$ cat config.mk
export PLATFORM = asap7
export DESIGN_NAME = rf_wb_arbiter_flat
export DESIGN_NICKNAME = d
export VERILOG_FILES = /design/src/rtl/rf_wb_arbiter_if.sv /design/src/rtl/rf_wb_arbiter.sv /design/src/flat_wrapper.sv
export SDC_FILE = /design/constraint.sdc
export NUM_CORES = 1
export LEC_CHECK = 0
export ABC_AREA = 1
export BUFFER_PORTS_ARGS = -buffer_cell BUFx4_ASAP7_75t_R
export CAP_MARGIN = 15
export CORE_MARGIN = 0.5
export CORE_UTILIZATION = 50
export CORNER = TC
export CTS_CLUSTER_SIZE = 25
export DETAILED_ROUTE_END_ITERATION = 8
export GPL_TIMING_DRIVEN = 0
export PLACE_DENSITY = 0.74
export REMOVE_ABC_BUFFERS = 1
export SKIP_LAST_GASP = 1
export SLEW_MARGIN = 20
export SYNTH_ARGS = -nofsm -noshare
export SYNTH_HDL_FRONTEND = slang
export SYNTH_SLANG_ARGS = --single-unit
$ cat constraint.sdc
# times in ps, capacitances in fF
create_clock -name clk -period 840 [get_ports clk]
set_input_delay 168 -clock clk [delete_from_list [all_inputs] [get_ports clk]]
set_output_delay 168 -clock clk [all_outputs]
set_load 0.5 [all_outputs]
$ cat src/rtl/rf_wb_arbiter_if.sv
// rtl/rf_wb_arbiter_if.sv - write-back sources, scoreboard and register-file write port bundle
interface rf_wb_arbiter_if #(
  parameter int DW = 32,
  parameter int AW = 5
);
  logic                s0_valid;
  logic [AW-1:0]       s0_addr;
  logic [DW-1:0]       s0_data;
  logic                s0_ready;
  logic                s1_valid;
  logic [AW-1:0]       s1_addr;
  logic [DW-1:0]       s1_data;
  logic                s1_ready;
  logic                rsv_en;
  logic [AW-1:0]       rsv_addr;
  logic [(1<<AW)-1:0]  busy_o;
  logic                rf_we;
  logic [AW-1:0]       rf_wa;
  logic [DW-1:0]       rf_wd;

  modport master (
    output s0_valid, s0_addr, s0_data, s1_valid, s1_addr, s1_data, rsv_en, rsv_addr,
    input  s0_ready, s1_ready, busy_o, rf_we, rf_wa, rf_wd
  );

  modport slave (
    input  s0_valid, s0_addr, s0_data, s1_valid, s1_addr, s1_data, rsv_en, rsv_addr,
    output s0_ready, s1_ready, busy_o, rf_we, rf_wa, rf_wd
  );
endinterface

$ cat src/rtl/rf_wb_arbiter.sv
// rtl/rf_wb_arbiter.sv - round-robin write-back arbiter with source-1 destination scoreboard
module rf_wb_arbiter #(
  parameter int DW = 32,
  parameter int AW = 5
) (
  input  logic           clk,
  input  logic           rst,
  rf_wb_arbiter_if.slave bus
);
  localparam int NR = 1 << AW;

  logic [NR-1:0] busy;
  logic [NR-1:0] busy_next;
  logic          last_grant;
  logic          s0_elig;
  logic          s1_elig;
  logic          grant0;
  logic          grant1;
  logic [AW-1:0] win_addr;
  logic [DW-1:0] win_data;
  logic          rf_we_q;
  logic [AW-1:0] rf_wa_q;
  logic [DW-1:0] rf_wd_q;

  // last_grant=1 means source 1 won most recently, so source 0 takes the next tie
  always_comb begin
    s0_elig  = bus.s0_valid && ((bus.s0_addr == '0) || !busy[bus.s0_addr]);
    s1_elig  = bus.s1_valid;
    grant0   = !rst && s0_elig && (!s1_elig || last_grant);
    grant1   = !rst && s1_elig && (!s0_elig || !last_grant);
    win_addr = grant1 ? bus.s1_addr : bus.s0_addr;
    win_data = grant1 ? bus.s1_data : bus.s0_data;
  end

  // Set is applied after clear so a same-cycle reservation keeps the register busy
  always_comb begin
    busy_next = busy;
    if (grant1) begin
      busy_next[bus.s1_addr] = 1'b0;
    end
    if (bus.rsv_en && (bus.rsv_addr != '0)) begin
      busy_next[bus.rsv_addr] = 1'b1;
    end
  end

  always_ff @(posedge clk or posedge rst) begin
    if (rst) begin
      busy       <= '0;
      last_grant <= 1'b1;
      rf_we_q    <= 1'b0;
      rf_wa_q    <= '0;
      rf_wd_q    <= '0;
    end else begin
      busy <= busy_next;
      if (grant0 || grant1) begin
        last_grant <= grant1;
        rf_we_q    <= (win_addr != '0);
        rf_wa_q    <= win_addr;
        rf_wd_q    <= win_data;
      end else begin
        rf_we_q <= 1'b0;
      end
    end
  end

  assign bus.s0_ready = grant0;
  assign bus.s1_ready = grant1;
  assign bus.busy_o   = busy;
  assign bus.rf_we    = rf_we_q;
  assign bus.rf_wa    = rf_wa_q;
  assign bus.rf_wd    = rf_wd_q;
endmodule

$ cat src/flat_wrapper.sv
// flat-port wrapper written by rule: the top's interface ports become plain ports
module rf_wb_arbiter_flat 
#(
  parameter int DW = 32,
  parameter int AW = 5
)
  (clk, rst, bus_s0_valid, bus_s0_addr, bus_s0_data, bus_s1_valid, bus_s1_addr, bus_s1_data, bus_rsv_en, bus_rsv_addr, bus_s0_ready, bus_s1_ready, bus_busy_o, bus_rf_we, bus_rf_wa, bus_rf_wd);
  rf_wb_arbiter_if #(.DW(DW), .AW(AW)) bus_i ();
  input  logic clk;
  input  logic rst;
  input wire logic [$bits(bus_i.s0_valid)-1:0] bus_s0_valid;
  input wire logic [$bits(bus_i.s0_addr)-1:0] bus_s0_addr;
  input wire logic [$bits(bus_i.s0_data)-1:0] bus_s0_data;
  input wire logic [$bits(bus_i.s1_valid)-1:0] bus_s1_valid;
  input wire logic [$bits(bus_i.s1_addr)-1:0] bus_s1_addr;
  input wire logic [$bits(bus_i.s1_data)-1:0] bus_s1_data;
  input wire logic [$bits(bus_i.rsv_en)-1:0] bus_rsv_en;
  input wire logic [$bits(bus_i.rsv_addr)-1:0] bus_rsv_addr;
  output wire logic [$bits(bus_i.s0_ready)-1:0] bus_s0_ready;
  output wire logic [$bits(bus_i.s1_ready)-1:0] bus_s1_ready;
  output wire logic [$bits(bus_i.busy_o)-1:0] bus_busy_o;
  output wire logic [$bits(bus_i.rf_we)-1:0] bus_rf_we;
  output wire logic [$bits(bus_i.rf_wa)-1:0] bus_rf_wa;
  output wire logic [$bits(bus_i.rf_wd)-1:0] bus_rf_wd;
  assign bus_i.s0_valid = bus_s0_valid;
  assign bus_i.s0_addr = bus_s0_addr;
  assign bus_i.s0_data = bus_s0_data;
  assign bus_i.s1_valid = bus_s1_valid;
  assign bus_i.s1_addr = bus_s1_addr;
  assign bus_i.s1_data = bus_s1_data;
  assign bus_i.rsv_en = bus_rsv_en;
  assign bus_i.rsv_addr = bus_rsv_addr;
  assign bus_s0_ready = bus_i.s0_ready;
  assign bus_s1_ready = bus_i.s1_ready;
  assign bus_busy_o = bus_i.busy_o;
  assign bus_rf_we = bus_i.rf_we;
  assign bus_rf_wa = bus_i.rf_wa;
  assign bus_rf_wd = bus_i.rf_wd;
  rf_wb_arbiter #(.DW(DW), .AW(AW)) u_core (.clk(clk), .rst(rst), .bus(bus_i));
endmodule
Yosys cells after proc, flatten, opt, wreduce, memory -nomap -nowiden:

Index checks and enable logic that the tools add are counted.

* word-level logic and storage cells: 44
* output and inout bits: 72
* input port bits: 84
* register bits after elaboration: 71

* magnitude comparators: 5
* bitwise gates (word level): 3
* multiplexer cells: 11
* reductions and logical operators: 20

Operators by type and width (count)
* $mux W32: 3
* $and A32 B32 Y32: 1
* $not A32 Y32: 1
* $or A32 B32 Y32: 1
* $lt A5 B6 Y1 const B: 3
* $demux W1 S5: 2
* $ge A5 B1 Y1 const B: 2
* $reduce_bool A5 Y1: 2
* $logic_and A1 B1 Y1: 8
* $bmux W1 S5: 1
* $logic_not A1 Y1: 5
* $logic_not A5 Y1: 1
* $mux W5: 1
* $logic_or A1 B1 Y1: 4
* $mux W1: 4

Logic depth before layout (Yosys ltp):

Gate-level depths: netlist of run 1.

* depth in word-level cells: 11
* gate-level depth with buffers: 16
* depth with buffers taken out: 13

Worst setup path after synthesis of run 1:

OpenSTA, ideal clock, no wires.

* path kind: input to output
* start: input port rst
* end: output port bus_s0_ready
* setup slack: 157.8 ps
* stages: 4
* data arrival time: 514.2 ps
* path buffers: 1
* required time: 672.0 ps
* cells stage by stage: INVx1 -> OA21x2 -> AND3x2 -> BUFx2

* word-level cells in the longest chain between the ends: 3

Ends and longest elaborated chain
* start: declaration: RTL line flat_wrapper.sv:10 `input logic rst;`
* $logic_not A1 Y1: RTL line rf_wb_arbiter.sv:29 `grant0 = !rst && s0_elig && (!s1_elig || last_grant);`
* $logic_and A1 B1 Y1 (2 in a row): RTL line rf_wb_arbiter.sv:29
* end: declaration: RTL line flat_wrapper.sv:19 `output wire logic [$bits(bus_i.s0_ready)-1:0] bus_s0_ready;`

Every way passes these cells.

Final worst setup path of run 1:

* start: input port bus_s0_addr[1]
* end: output port bus_s1_ready

* word-level cells in the longest chain between the ends: 8
* elaborated cells on any way between the ends: 9
* classes of those cells: mux (2); reduce/logical (7)

Ends and longest elaborated chain
* start: declaration: RTL line flat_wrapper.sv:12 `input wire logic [$bits(bus_i.s0_addr)-1:0] bus_s0_addr;`
* $bmux W1 S5: RTL line rf_wb_arbiter.sv:27 `s0_elig = bus.s0_valid && ((bus.s0_addr == '0) || !busy[bus.s0_addr]);`
* $mux W1 (implied by the code): RTL line rf_wb_arbiter.sv:27
* $logic_not A1 Y1: RTL line rf_wb_arbiter.sv:27
* $logic_or A1 B1 Y1 (*): RTL line rf_wb_arbiter.sv:27
* $logic_and A1 B1 Y1 (*): RTL line rf_wb_arbiter.sv:27
* $logic_not A1 Y1 (*): RTL line rf_wb_arbiter.sv:30 `grant1 = !rst && s1_elig && (!s0_elig || !last_grant);`
* $logic_or A1 B1 Y1 (*): RTL line rf_wb_arbiter.sv:30
* $logic_and A1 B1 Y1 (*): RTL line rf_wb_arbiter.sv:30
* end: declaration: RTL line flat_wrapper.sv:20 `output wire logic [$bits(bus_i.s1_ready)-1:0] bus_s1_ready;`

Mark *: on every way between the ends. The rest lies on a longest branch, timed or not. The select of a mux whose other input is x is not followed.

==> metrics.md, run 1 <==
| Metric | Value |
|---|---|
| Status | `finished clean` |
| DP Area | `87.5 um2` |
| Share of the yosys chip area belonging to registers | `39.4%` |
| Async SR Flop Fraction | `100%` |
| GR Util All Layers | `12.9%` |
| Crit path launch type | `input port` |
| Final Hold Viols | `0` |
| Cells along the critical path | `BUFx4 > INVx1 > OAI21x1 > OAI21x1 > NOR2x1 > OAI21x1 > AOI21x1 > NAND3x2 > NAND2x2 > INVx2 > BUFx4` |
| Hold-fix buffers, CTS | `0` |
| PwrDens | `3740 mW/mm2` |
| Starting DRT DRC Count | `109` |
| Worst-Skew Late Latency | `64 ps` |
| Postcts setup bufs | `0` |
| Post-route clock period utilization | `93.8%` |
| Slew Limit Headroom | `24.8%` |
| Root buf cell | `BUFx4` |
| CP most frequent cell | `OAI21x1` |
| Clk sinks | `71` |
| CTS max path bufs | `2` |
| Int Pwr | `230 uW` |
| Remaining global-route overflow | `0` |
| Vias in the first global route | `5461` |
| DR DRC count | `0` |
| Sw frac | `31.2%` |
| Via count | `5724` |
| Clock share of power | `23.2%` |
| Final setup margin | `52.0 ps` |
| Final setup vio count | `0` |
| Dpl hpwl | `1210 um` |
| Fill cell count | `763` |
| Pre-CTS WS | `57.4 ps` |
| Synth warnings | `1` |
| Setup TNS | `0 ps` |
| Syn Std Cell Area | `68.4 um2` |
| Top delay family on crit path | `buffers and inverters` |
| CP peak stage delay | `107 ps` |
| Diode count | `0` |
| Worst Path Arrival | `620 ps` |
| FMAX | `1.27 GHz` |
| CP endpoint kind | `primary output` |
| CORE AREA | `135 um2` |
| Slew @ Worst Pin | `241 ps` |
| Top_reg_cell synth | `DFFASRHQNx1` |
| Synth area leaders | `DFFASRHQNx1, AO21x1, OAI21x1, INVx1, OR3x1` |
| First-pass GRT wire length | `2660 um` |
| Die footprint | `161 um2` |
| Flop pwr share | `38.3%` |
| Ratio of cells with drive above 1 in the final layout | `26.7%` |
| P&R area growth vs syn | `30.9%` |
| Crit Path Class | `in -> out` |
| Max VDD drop | `1.50 mV` |
| Largest net degree at the start of global routing | `67` |
| Die Width | `12.7 um` |
| Max Cap Violations | `0` |
| Area share of the largest cell type after synthesis | `39.4%` |
| #FFs+latches synth | `71` |
| Nets@finish | `828` |
| Psw | `105 uW` |
| Post-synth top cells | `INVx1, AO21x1, DFFASRHQNx1` |
| Port Buf Inserts | `155` |
| CP Max Fanout | `66` |
| Routed Antenna Nets | `0` |
| Leak | `0.0658 uW` |
| Clock Skew | `4.53 ps` |
| Drt wl/cell | `1.98 um` |
| Routed vias/inst | `6.86` |
| Total Routed Length | `1660 um` |
| RePlAce Congestion | `0.578` |
| Die Ht | `12.7 um` |
| Cts repair resizes | `0` |
| Worst endpoint required time | `672 ps` |
| Cells after Synth | `539` |
| Syn Area/Cell | `0.127 um2` |
| Final Max Tran Viols | `0` |
| Drt pass-1 iters | `3` |
| IO Pins | `156` |
| Cts bufs inserted | `9` |
| Comb pwr share | `38.5%` |
| RSZ-0062 raised after global routing | `false` |
| # rows | `43` |
| CTS tree | `done` |
| CTS clk-pin slew, worst paths | `22 ps` |
| Htree depth | `3` |
| Area leader, netlist | `DFFASRHQNx1` |
| HP Class | `reg -> reg` |
| Tmin final | `788 ps` |
| Unique cell type count in the Yosys netlist | `30` |
| Buf+Inv Stages, Crit Path | `4` |
| Worst path slowest cell | `INVx2` |
| Initial Utilization | `50.7%` |
| Most frequent cell after synthesis | `INVx1` |
| Final non-filler cell area | `89.4 um2` |
cell usage in the layout, fill, tap and decap left out, drive strengths merged, types with 27 or more instances in the layout:
cell type	n
DFFASRHQN	71
OAI21	52
AO22	32
INV	100
TIEHI	71
AND3	42
AO21	73
BUF	175
NAND2	27
OR3	47
power groups by stage:
stage | Sequential [uW] | Clock [uW] | Combinational, uW
4_1_cts | 128 | 78.4 | 129
5_1_grt | 129 | 81.7 | 135
6_report | 128 | 77.7 | 129
3_3_place_gp | 131 | 0 | 126
3_5_place_dp | 131 | 0 | 128
2_1_floorplan | 129 | 0 | 69.7
state kept, by name, summed over array words and instances (netlist names):
signal and cells:
u_core.last_grant 1, u_core.bus.rf_wa 5, u_core.bus.rf_we 1, u_core.bus.busy_o 32, u_core.bus.rf_wd 32
final cells by class:
type	instances	area (um2)	share of cell area [%]
multi-input combinational	332	33.5	37.5
tap	86	2.51	2.80
clock buffer	15	1.92	2.15
tie	71	3.11	3.47
timing repair buffer	160	16.9	18.9
inverter	99	4.48	5.00
sequential	71	26.9	30.1
clock inverter	1	0.0729	0.0815
per-layer routing:
| metal | wire length, um | global-route usage, % | vias to the layer above |
|---|---|---|---|
| M5 | 59 | 4.34 | 0 |
| M7 | 0 | 0 | - |
| M3 | 798 | 25.7 | 431 |
| M1 | - | - | 2132 |
| M4 | 204 | 3.88 | 85 |
| M6 | 0 | 0 | 0 |
| M2 | 594 | 29.4 | 3076 |
worst reg2reg max path: cells and delay by family (launching register included):
kind                   cells  stage delay (ps)
AND/OR/NAND/NOR            4               82
buffers and inverters      3              140
AO/OA/AOI/OAI              5              130
flip-flops                 1               64
kinds of logic (layout without fill, tap and decap cells):
group                  count (synthesis)  in the layout  share of synthesized area, %
AO/OA/AOI/OAI                        178            178                          28.2
buffers and inverters                135            275                          11.5
flip-flops                            71             71                          39.4
other                                  1             71                        0.0640
AND/OR/NAND/NOR                      154            154                          20.8
per-stage QoR:
step                instances  hold WS (ps)  util [%]  total power (uW)
finish                    835          57.8      66.4               335
global route              835          58.8      66.4               346
CTS                       835          57.0      66.4               336
detailed placement        819          57.5      64.9               259
global placement          814          55.5      64.0               256
floorplan                 573          53.6         -               199
final timing paths:
check	start	to	slack, ps	depth (start not counted)
max in group asynchronous	rst	u_core.last_grant$_DFFE_PP1P_	645	3
min in group asynchronous	rst	u_core.bus.rf_wd[1]$_DFFE_PP0P_	120	2
hold reg to reg	u_core.bus.busy_o[0]$_DFF_PP0_	u_core.bus.busy_o[0]$_DFF_PP0_	58	1
hold / removal	u_core.bus.busy_o[0]$_DFF_PP0_	u_core.bus.busy_o[0]$_DFF_PP0_	58	1
setup / recovery	bus_s0_addr[1]	bus_s1_ready	52	11
setup reg to reg	u_core.bus.busy_o[5]$_DFF_PP0_	u_core.bus.rf_wd[12]$_DFFE_PP0P_	408	12
No activity file was read; power rests on OpenSTA's default activity.
==> run 2, diff against run 1 <==
BUFFER_PORTS_ARGS = -buffer_cell BUFx2_ASAP7_75t_R   (was -buffer_cell BUFx4_ASAP7_75t_R)
CORE_MARGIN = unset   (was 0.5)
==> run 2 against run 1 <==
Against the previous run: count of clock-buffer cells in the layout did not move; clock skew rose by 0.48 ps; wire length rose by 3.1%; sequential power barely moved; non-clock buffer count rose by 2; cell count rose by 0.24%; via count rose by 0.91%; largest cell class unchanged; largest power group is now registers.
==> metrics.md, run 2 (synthesis gave the netlist of run 1 again) <==
| Metric | Value |
|---|---|
| Initial Utilization | `50.5%` |
| RSZ-0062 raised after global routing | `false` |
| P&R area growth vs syn | `24.4%` |
| CP endpoint kind | `primary output` |
| Status | `finished clean` |
| WL M4 | `199 um` |
| Die Width | `13.7 um` |
| Worst Path Arrival | `626 ps` |
| Int Pwr | `211 uW` |
| # rows | `43` |
| Area of the multi-input gates | `33.5 um2` |
| Wire length on M3 | `806 um` |
| RePlAce Congestion | `0.580` |
| Vias in the first global route | `5275` |
| Clock Skew | `5.01 ps` |
| Drt wl/cell | `2.04 um` |
| Slew Limit Headroom | `23.5%` |
| Flop pwr share | `40.5%` |
| CTS tree | `done` |
| Final Max Tran Viols | `0` |
| Crit path launch type | `input port` |
| Leak | `0.0574 uW` |
| Ratio of cells with drive above 1 in the final layout | `26.8%` |
| Dpl hpwl | `1260 um` |
| Fill cell count | `763` |
| First-pass GRT wire length | `2710 um` |
| Psw | `105 uW` |
| Cts repair resizes | `0` |
| Max VDD drop | `1.39 mV` |
| Routed Antenna Nets | `0` |
| Largest net degree at the start of global routing | `67` |
| CTS max path bufs | `2` |
| Tmin final | `794 ps` |
| Register-to-Register Setup Slack | `395 ps` |
| Total Power | `316 uW` |
| Routed vias/inst | `6.90` |
| Comb pwr share | `35.8%` |
| CP Max Fanout | `66` |
| Worst endpoint required time | `672 ps` |
| Hold-fix buffers, CTS | `0` |
| Cts bufs inserted | `9` |
| Die footprint | `187 um2` |
| Drt pass-1 iters | `4` |
| Nets@finish | `830` |
| Diode count | `0` |
| Final Hold Viols | `0` |
| Most common cell after layout, fill and taps aside | `BUFx2` |
| Final non-filler cell area | `85.1 um2` |
| Routed length on M2 | `646 um` |
| GR Util All Layers | `11.1%` |
| Total Routed Length | `1710 um` |
| Clock share of power | `23.7%` |
| DR DRC count | `0` |
| CTS clk-pin slew, worst paths | `22 ps` |
| Via count | `5776` |
| Postcts setup bufs | `0` |
| Worst-Skew Late Latency | `63 ps` |
| Max Cap Violations | `0` |
| Final setup vio count | `0` |
| Clk sinks | `71` |
| DP Area | `83.1 um2` |
| Remaining global-route overflow | `0` |
| Post-route clock period utilization | `94.5%` |
| Die Ht | `13.7 um` |
| Starting DRT DRC Count | `162` |
| Sw frac | `33.1%` |
| Most frequent cells in the layout | `BUFx2, INVx1, AO21x1` |
| Worst hold slack | `57.1 ps` |
| Slew @ Worst Pin | `245 ps` |
| Setup TNS | `0 ps` |
| Flip-flop and latch area | `26.9 um2` |
| IO Pins | `156` |
| CORE AREA | `135 um2` |
| Crit Path Class | `in -> out` |
| PwrDens | `3720 mW/mm2` |
| Htree depth | `3` |
| Root buf cell | `BUFx4` |
| Port Buf Inserts | `155` |
| FMAX | `1.26 GHz` |
| HP Class | `reg -> reg` |
## run 2: cell count changes in the layout (fill, tap and decap cells not counted), sizes merged
cell / delta
BUF: +2
## run 2: metrics by stage
stage          setup WS, ps  utilization (%)  instances
2_1_floorplan           158                -        573
3_3_place_gp           23.6             60.4        814
3_5_place_dp           56.7             61.4        821
4_1_cts                57.5             62.8        837
5_1_grt                33.0             62.8        837
6_report               46.0             62.8        837
## run 2: critical path, stage by stage
cell	delay [ps]
BUFx2	39
INVx1	73
AOI21x1	32
AOI21x1	15
AOI21x1	21
INVx1	14
NOR2x1	14
OAI21x1	18
NAND3x2	37
NAND2x2	19
INVx2	104
BUFx2	49
## run 2: final cells by class
class	instances	share of cell area, %
clock buffers	15	2.14
clock inverters	1	0.103
inverters	99	5.25
multi-input cells	332	39.4
flip-flops and latches	71	31.6
well taps	86	2.95
tie cells	71	3.65
repair buffers	162	14.8
## run 2: final timing paths
| kind | start | to | cells past startpoint |
|---|---|---|---|
| setup / recovery | bus_s0_addr[1] | bus_s1_ready | 12 |
| hold / removal | u_core.bus.busy_o[0]$_DFF_PP0_ | u_core.bus.busy_o[0]$_DFF_PP0_ | 1 |
| setup reg to reg | u_core.bus.busy_o[4]$_DFF_PP0_ | u_core.bus.rf_wd[27]$_DFFE_PP0P_ | 12 |
| hold reg to reg | u_core.bus.busy_o[0]$_DFF_PP0_ | u_core.bus.busy_o[0]$_DFF_PP0_ | 1 |
| max in group asynchronous | rst | u_core.last_grant$_DFFE_PP1P_ | 3 |
| min in group asynchronous | rst | u_core.bus.rf_wd[24]$_DFFE_PP0P_ | 2 |
## run 2: power groups by stage
stage,logic [uW],clock network [uW],registers [uW]
2_1_floorplan,69.7,0,129
3_3_place_gp,110,0,131
3_5_place_dp,113,0,131
4_1_cts,113,76.0,128
5_1_grt,120,78.8,129
6_report,113,74.9,128
## run 2: layer usage
metal	GRT usage (%)	part of all wire, %	up-vias
M7	0	0	-
M6	0	0	0
M5	3.28	3.2	0
M4	3.08	12	67
M3	21.5	47	468
M2	26.4	38	3105
M1	-	-	2136
==> run 3, diff against run 2 <==
CORE_UTILIZATION = 58   (was 50)
PLACE_DENSITY = unset   (was 0.74)
PLACE_DENSITY_LB_ADDON = 0.1   (was unset)
REMOVE_ABC_BUFFERS = unset   (was 1)
==> run 3 against run 2 <==
Against the previous run: clock skew barely moved; core utilization rose by 14 points; flip-flop and latch count did not move; via count rose by 1.2%; power barely moved; largest cell class unchanged; combinational power barely moved; sequential share of layout area fell by 0.79 points; die area fell by 12%; wire length fell by 2.1%.
==> metrics.md, run 3 (synthesis gave the netlist of run 1 again) <==
| Metric | Value |
|---|---|
| RSZ-0062 raised after global routing | `false` |
| Most common cell after layout, fill and taps aside | `BUFx2` |
| HP Class | `reg -> reg` |
| Crit Path Class | `in -> out` |
| Leak | `0.0604 uW` |
| Clock Skew | `4.97 ps` |
| Layout Cells excl Fill | `857` |
| Routed Antenna Nets | `0` |
| Routed length on M2 | `513 um` |
| Drt wl/cell | `1.95 um` |
| RePlAce Congestion | `0.561` |
| Starting DRT DRC Count | `74` |
| Post-Place Cells | `841` |
| Slew Limit Headroom | `71.0%` |
| Cts bufs inserted | `9` |
| Cell depth of the worst hold path | `1` |
| Most frequent cells in the layout | `BUFx2, INVx1, AO21x1` |
| Drt pass-1 iters | `2` |
| Status | `finished clean` |
| Routed vias/inst | `6.82` |
| Via count | `5848` |
| Worst endpoint required time | `672 ps` |
| Vias in the first global route | `5496` |
| CTS clk-pin slew, worst paths | `22 ps` |
| Max VDD drop | `1.82 mV` |
| Remaining global-route overflow | `0` |
| # rows | `39` |
| First-pass GRT wire length | `2620 um` |
| Initial Utilization | `60.1%` |
| Crit path launch type | `input port` |
| R2R depth | `14` |
| PwrDens | `3620 mW/mm2` |
| Wire length on M3 | `846 um` |
| Postcts setup bufs | `0` |
| Slew @ Worst Pin | `92.9 ps` |
| CP endpoint kind | `primary output` |
| Clk sinks | `71` |
| Largest net degree at the start of global routing | `36` |
| Diode count | `0` |
| FMAX | `1.56 GHz` |
| CTS tree | `done` |
| Total Routed Length | `1670 um` |
| DR DRC count | `0` |
| GR Util All Layers | `12.3%` |
| Die footprint | `165 um2` |
| CP Max Fanout | `10` |
| Ratio of cells with drive above 1 in the final layout | `29.4%` |
| Die Width | `12.9 um` |
| Htree depth | `3` |
| CTS max path bufs | `2` |
| Hold-fix buffers, CTS | `0` |
| Setup TNS | `0 ps` |
| WL M4 | `206 um` |
| IO Pins | `156` |
| Tmin final | `642 ps` |
| Root buf cell | `BUFx4` |
| Final Max Tran Viols | `0` |
| Die Ht | `12.9 um` |
| Worst-Skew Late Latency | `64 ps` |
| Final Hold Viols | `0` |
| Port Buf Inserts | `152` |
| Max Cap Violations | `0` |
| Final setup vio count | `0` |
| Dpl hpwl | `1330 um` |
| P&R area growth vs syn | `27.6%` |
| Cts repair resizes | `0` |
| Worst Path Arrival | `474 ps` |
| Nets@finish | `858` |
| Post-route clock period utilization | `76.4%` |
| CORE AREA | `114 um2` |
==> run 3: stage by stage <==
step	setup slack, ps	hold WS (ps)	instance area (um2)	total power (uW)	utilization, %
after floorplan	158	53.5	71.4	205	-
after CTS	199	55.3	87.2	316	76.7
after global routing	183	57.3	87.2	327	76.7
after global placement	50.2	55.4	84.8	244	74.5
after detailed placement	198	56.0	85.4	247	75.1
final	198	55.4	87.2	316	76.7
==> run 3: metal layers <==
metal	global-route usage [%]	share of wire, %	vias to the layer above
M5	4.89	6.3	0
M6	0	0	0
M2	25.5	31	3041
M7	0	0	-
M3	26.3	51	495
M1	-	-	2192
M4	3.21	12	120
==> run 3: worst max-delay path: stages <==
cell	delay, ps
BUFx2	17
BUFx2	38
AOI21x1	24
OAI21x1	20
NAND2x1	16
AOI21x1	12
NOR2x1	14
OAI21x1	18
NAND3x2	37
NAND2x2	20
INVx2	15
BUFx6f	24
BUFx6f	24
BUFx2	20
==> run 3: layout make-up <==
| type | count | area (um2) |
|---|---|---|
| Tap cell | 78 | 2.27 |
| Timing Repair Buffer | 154 | 11.7 |
| Fill cell | 609 | 26.5 |
| Clock buffer | 12 | 1.50 |
| Sequential cell | 71 | 26.9 |
| Inverter | 99 | 4.46 |
| Clock inverter | 4 | 0.306 |
| Tie cell | 71 | 3.11 |
| Buffer | 36 | 3.41 |
| Multi-Input combinational cell | 332 | 33.5 |
==> run 3: worst paths after layout <==
kind / slack (ps) / endpoint / start
worst max-delay path: 198 / bus_s1_ready / bus_s0_addr[1]
worst min-delay path: 55 / u_core.bus.busy_o[0]$_DFF_PP0_ / u_core.bus.busy_o[0]$_DFF_PP0_
worst max register to register: 478 / u_core.bus.busy_o[1]$_DFF_PP0_ / u_core.bus.busy_o[4]$_DFF_PP0_
worst min register to register: 55 / u_core.bus.busy_o[0]$_DFF_PP0_ / u_core.bus.busy_o[0]$_DFF_PP0_
max in group asynchronous: 663 / u_core.last_grant$_DFFE_PP1P_ / rst
min in group asynchronous: 109 / u_core.bus.rf_wd[21]$_DFFE_PP0P_ / rst
==> run 3: power breakdown <==
group | internal [uW] | switching (uW)
registers | 117 | 11.9
clock network | 35.1 | 36.6
logic | 56.6 | 58.9
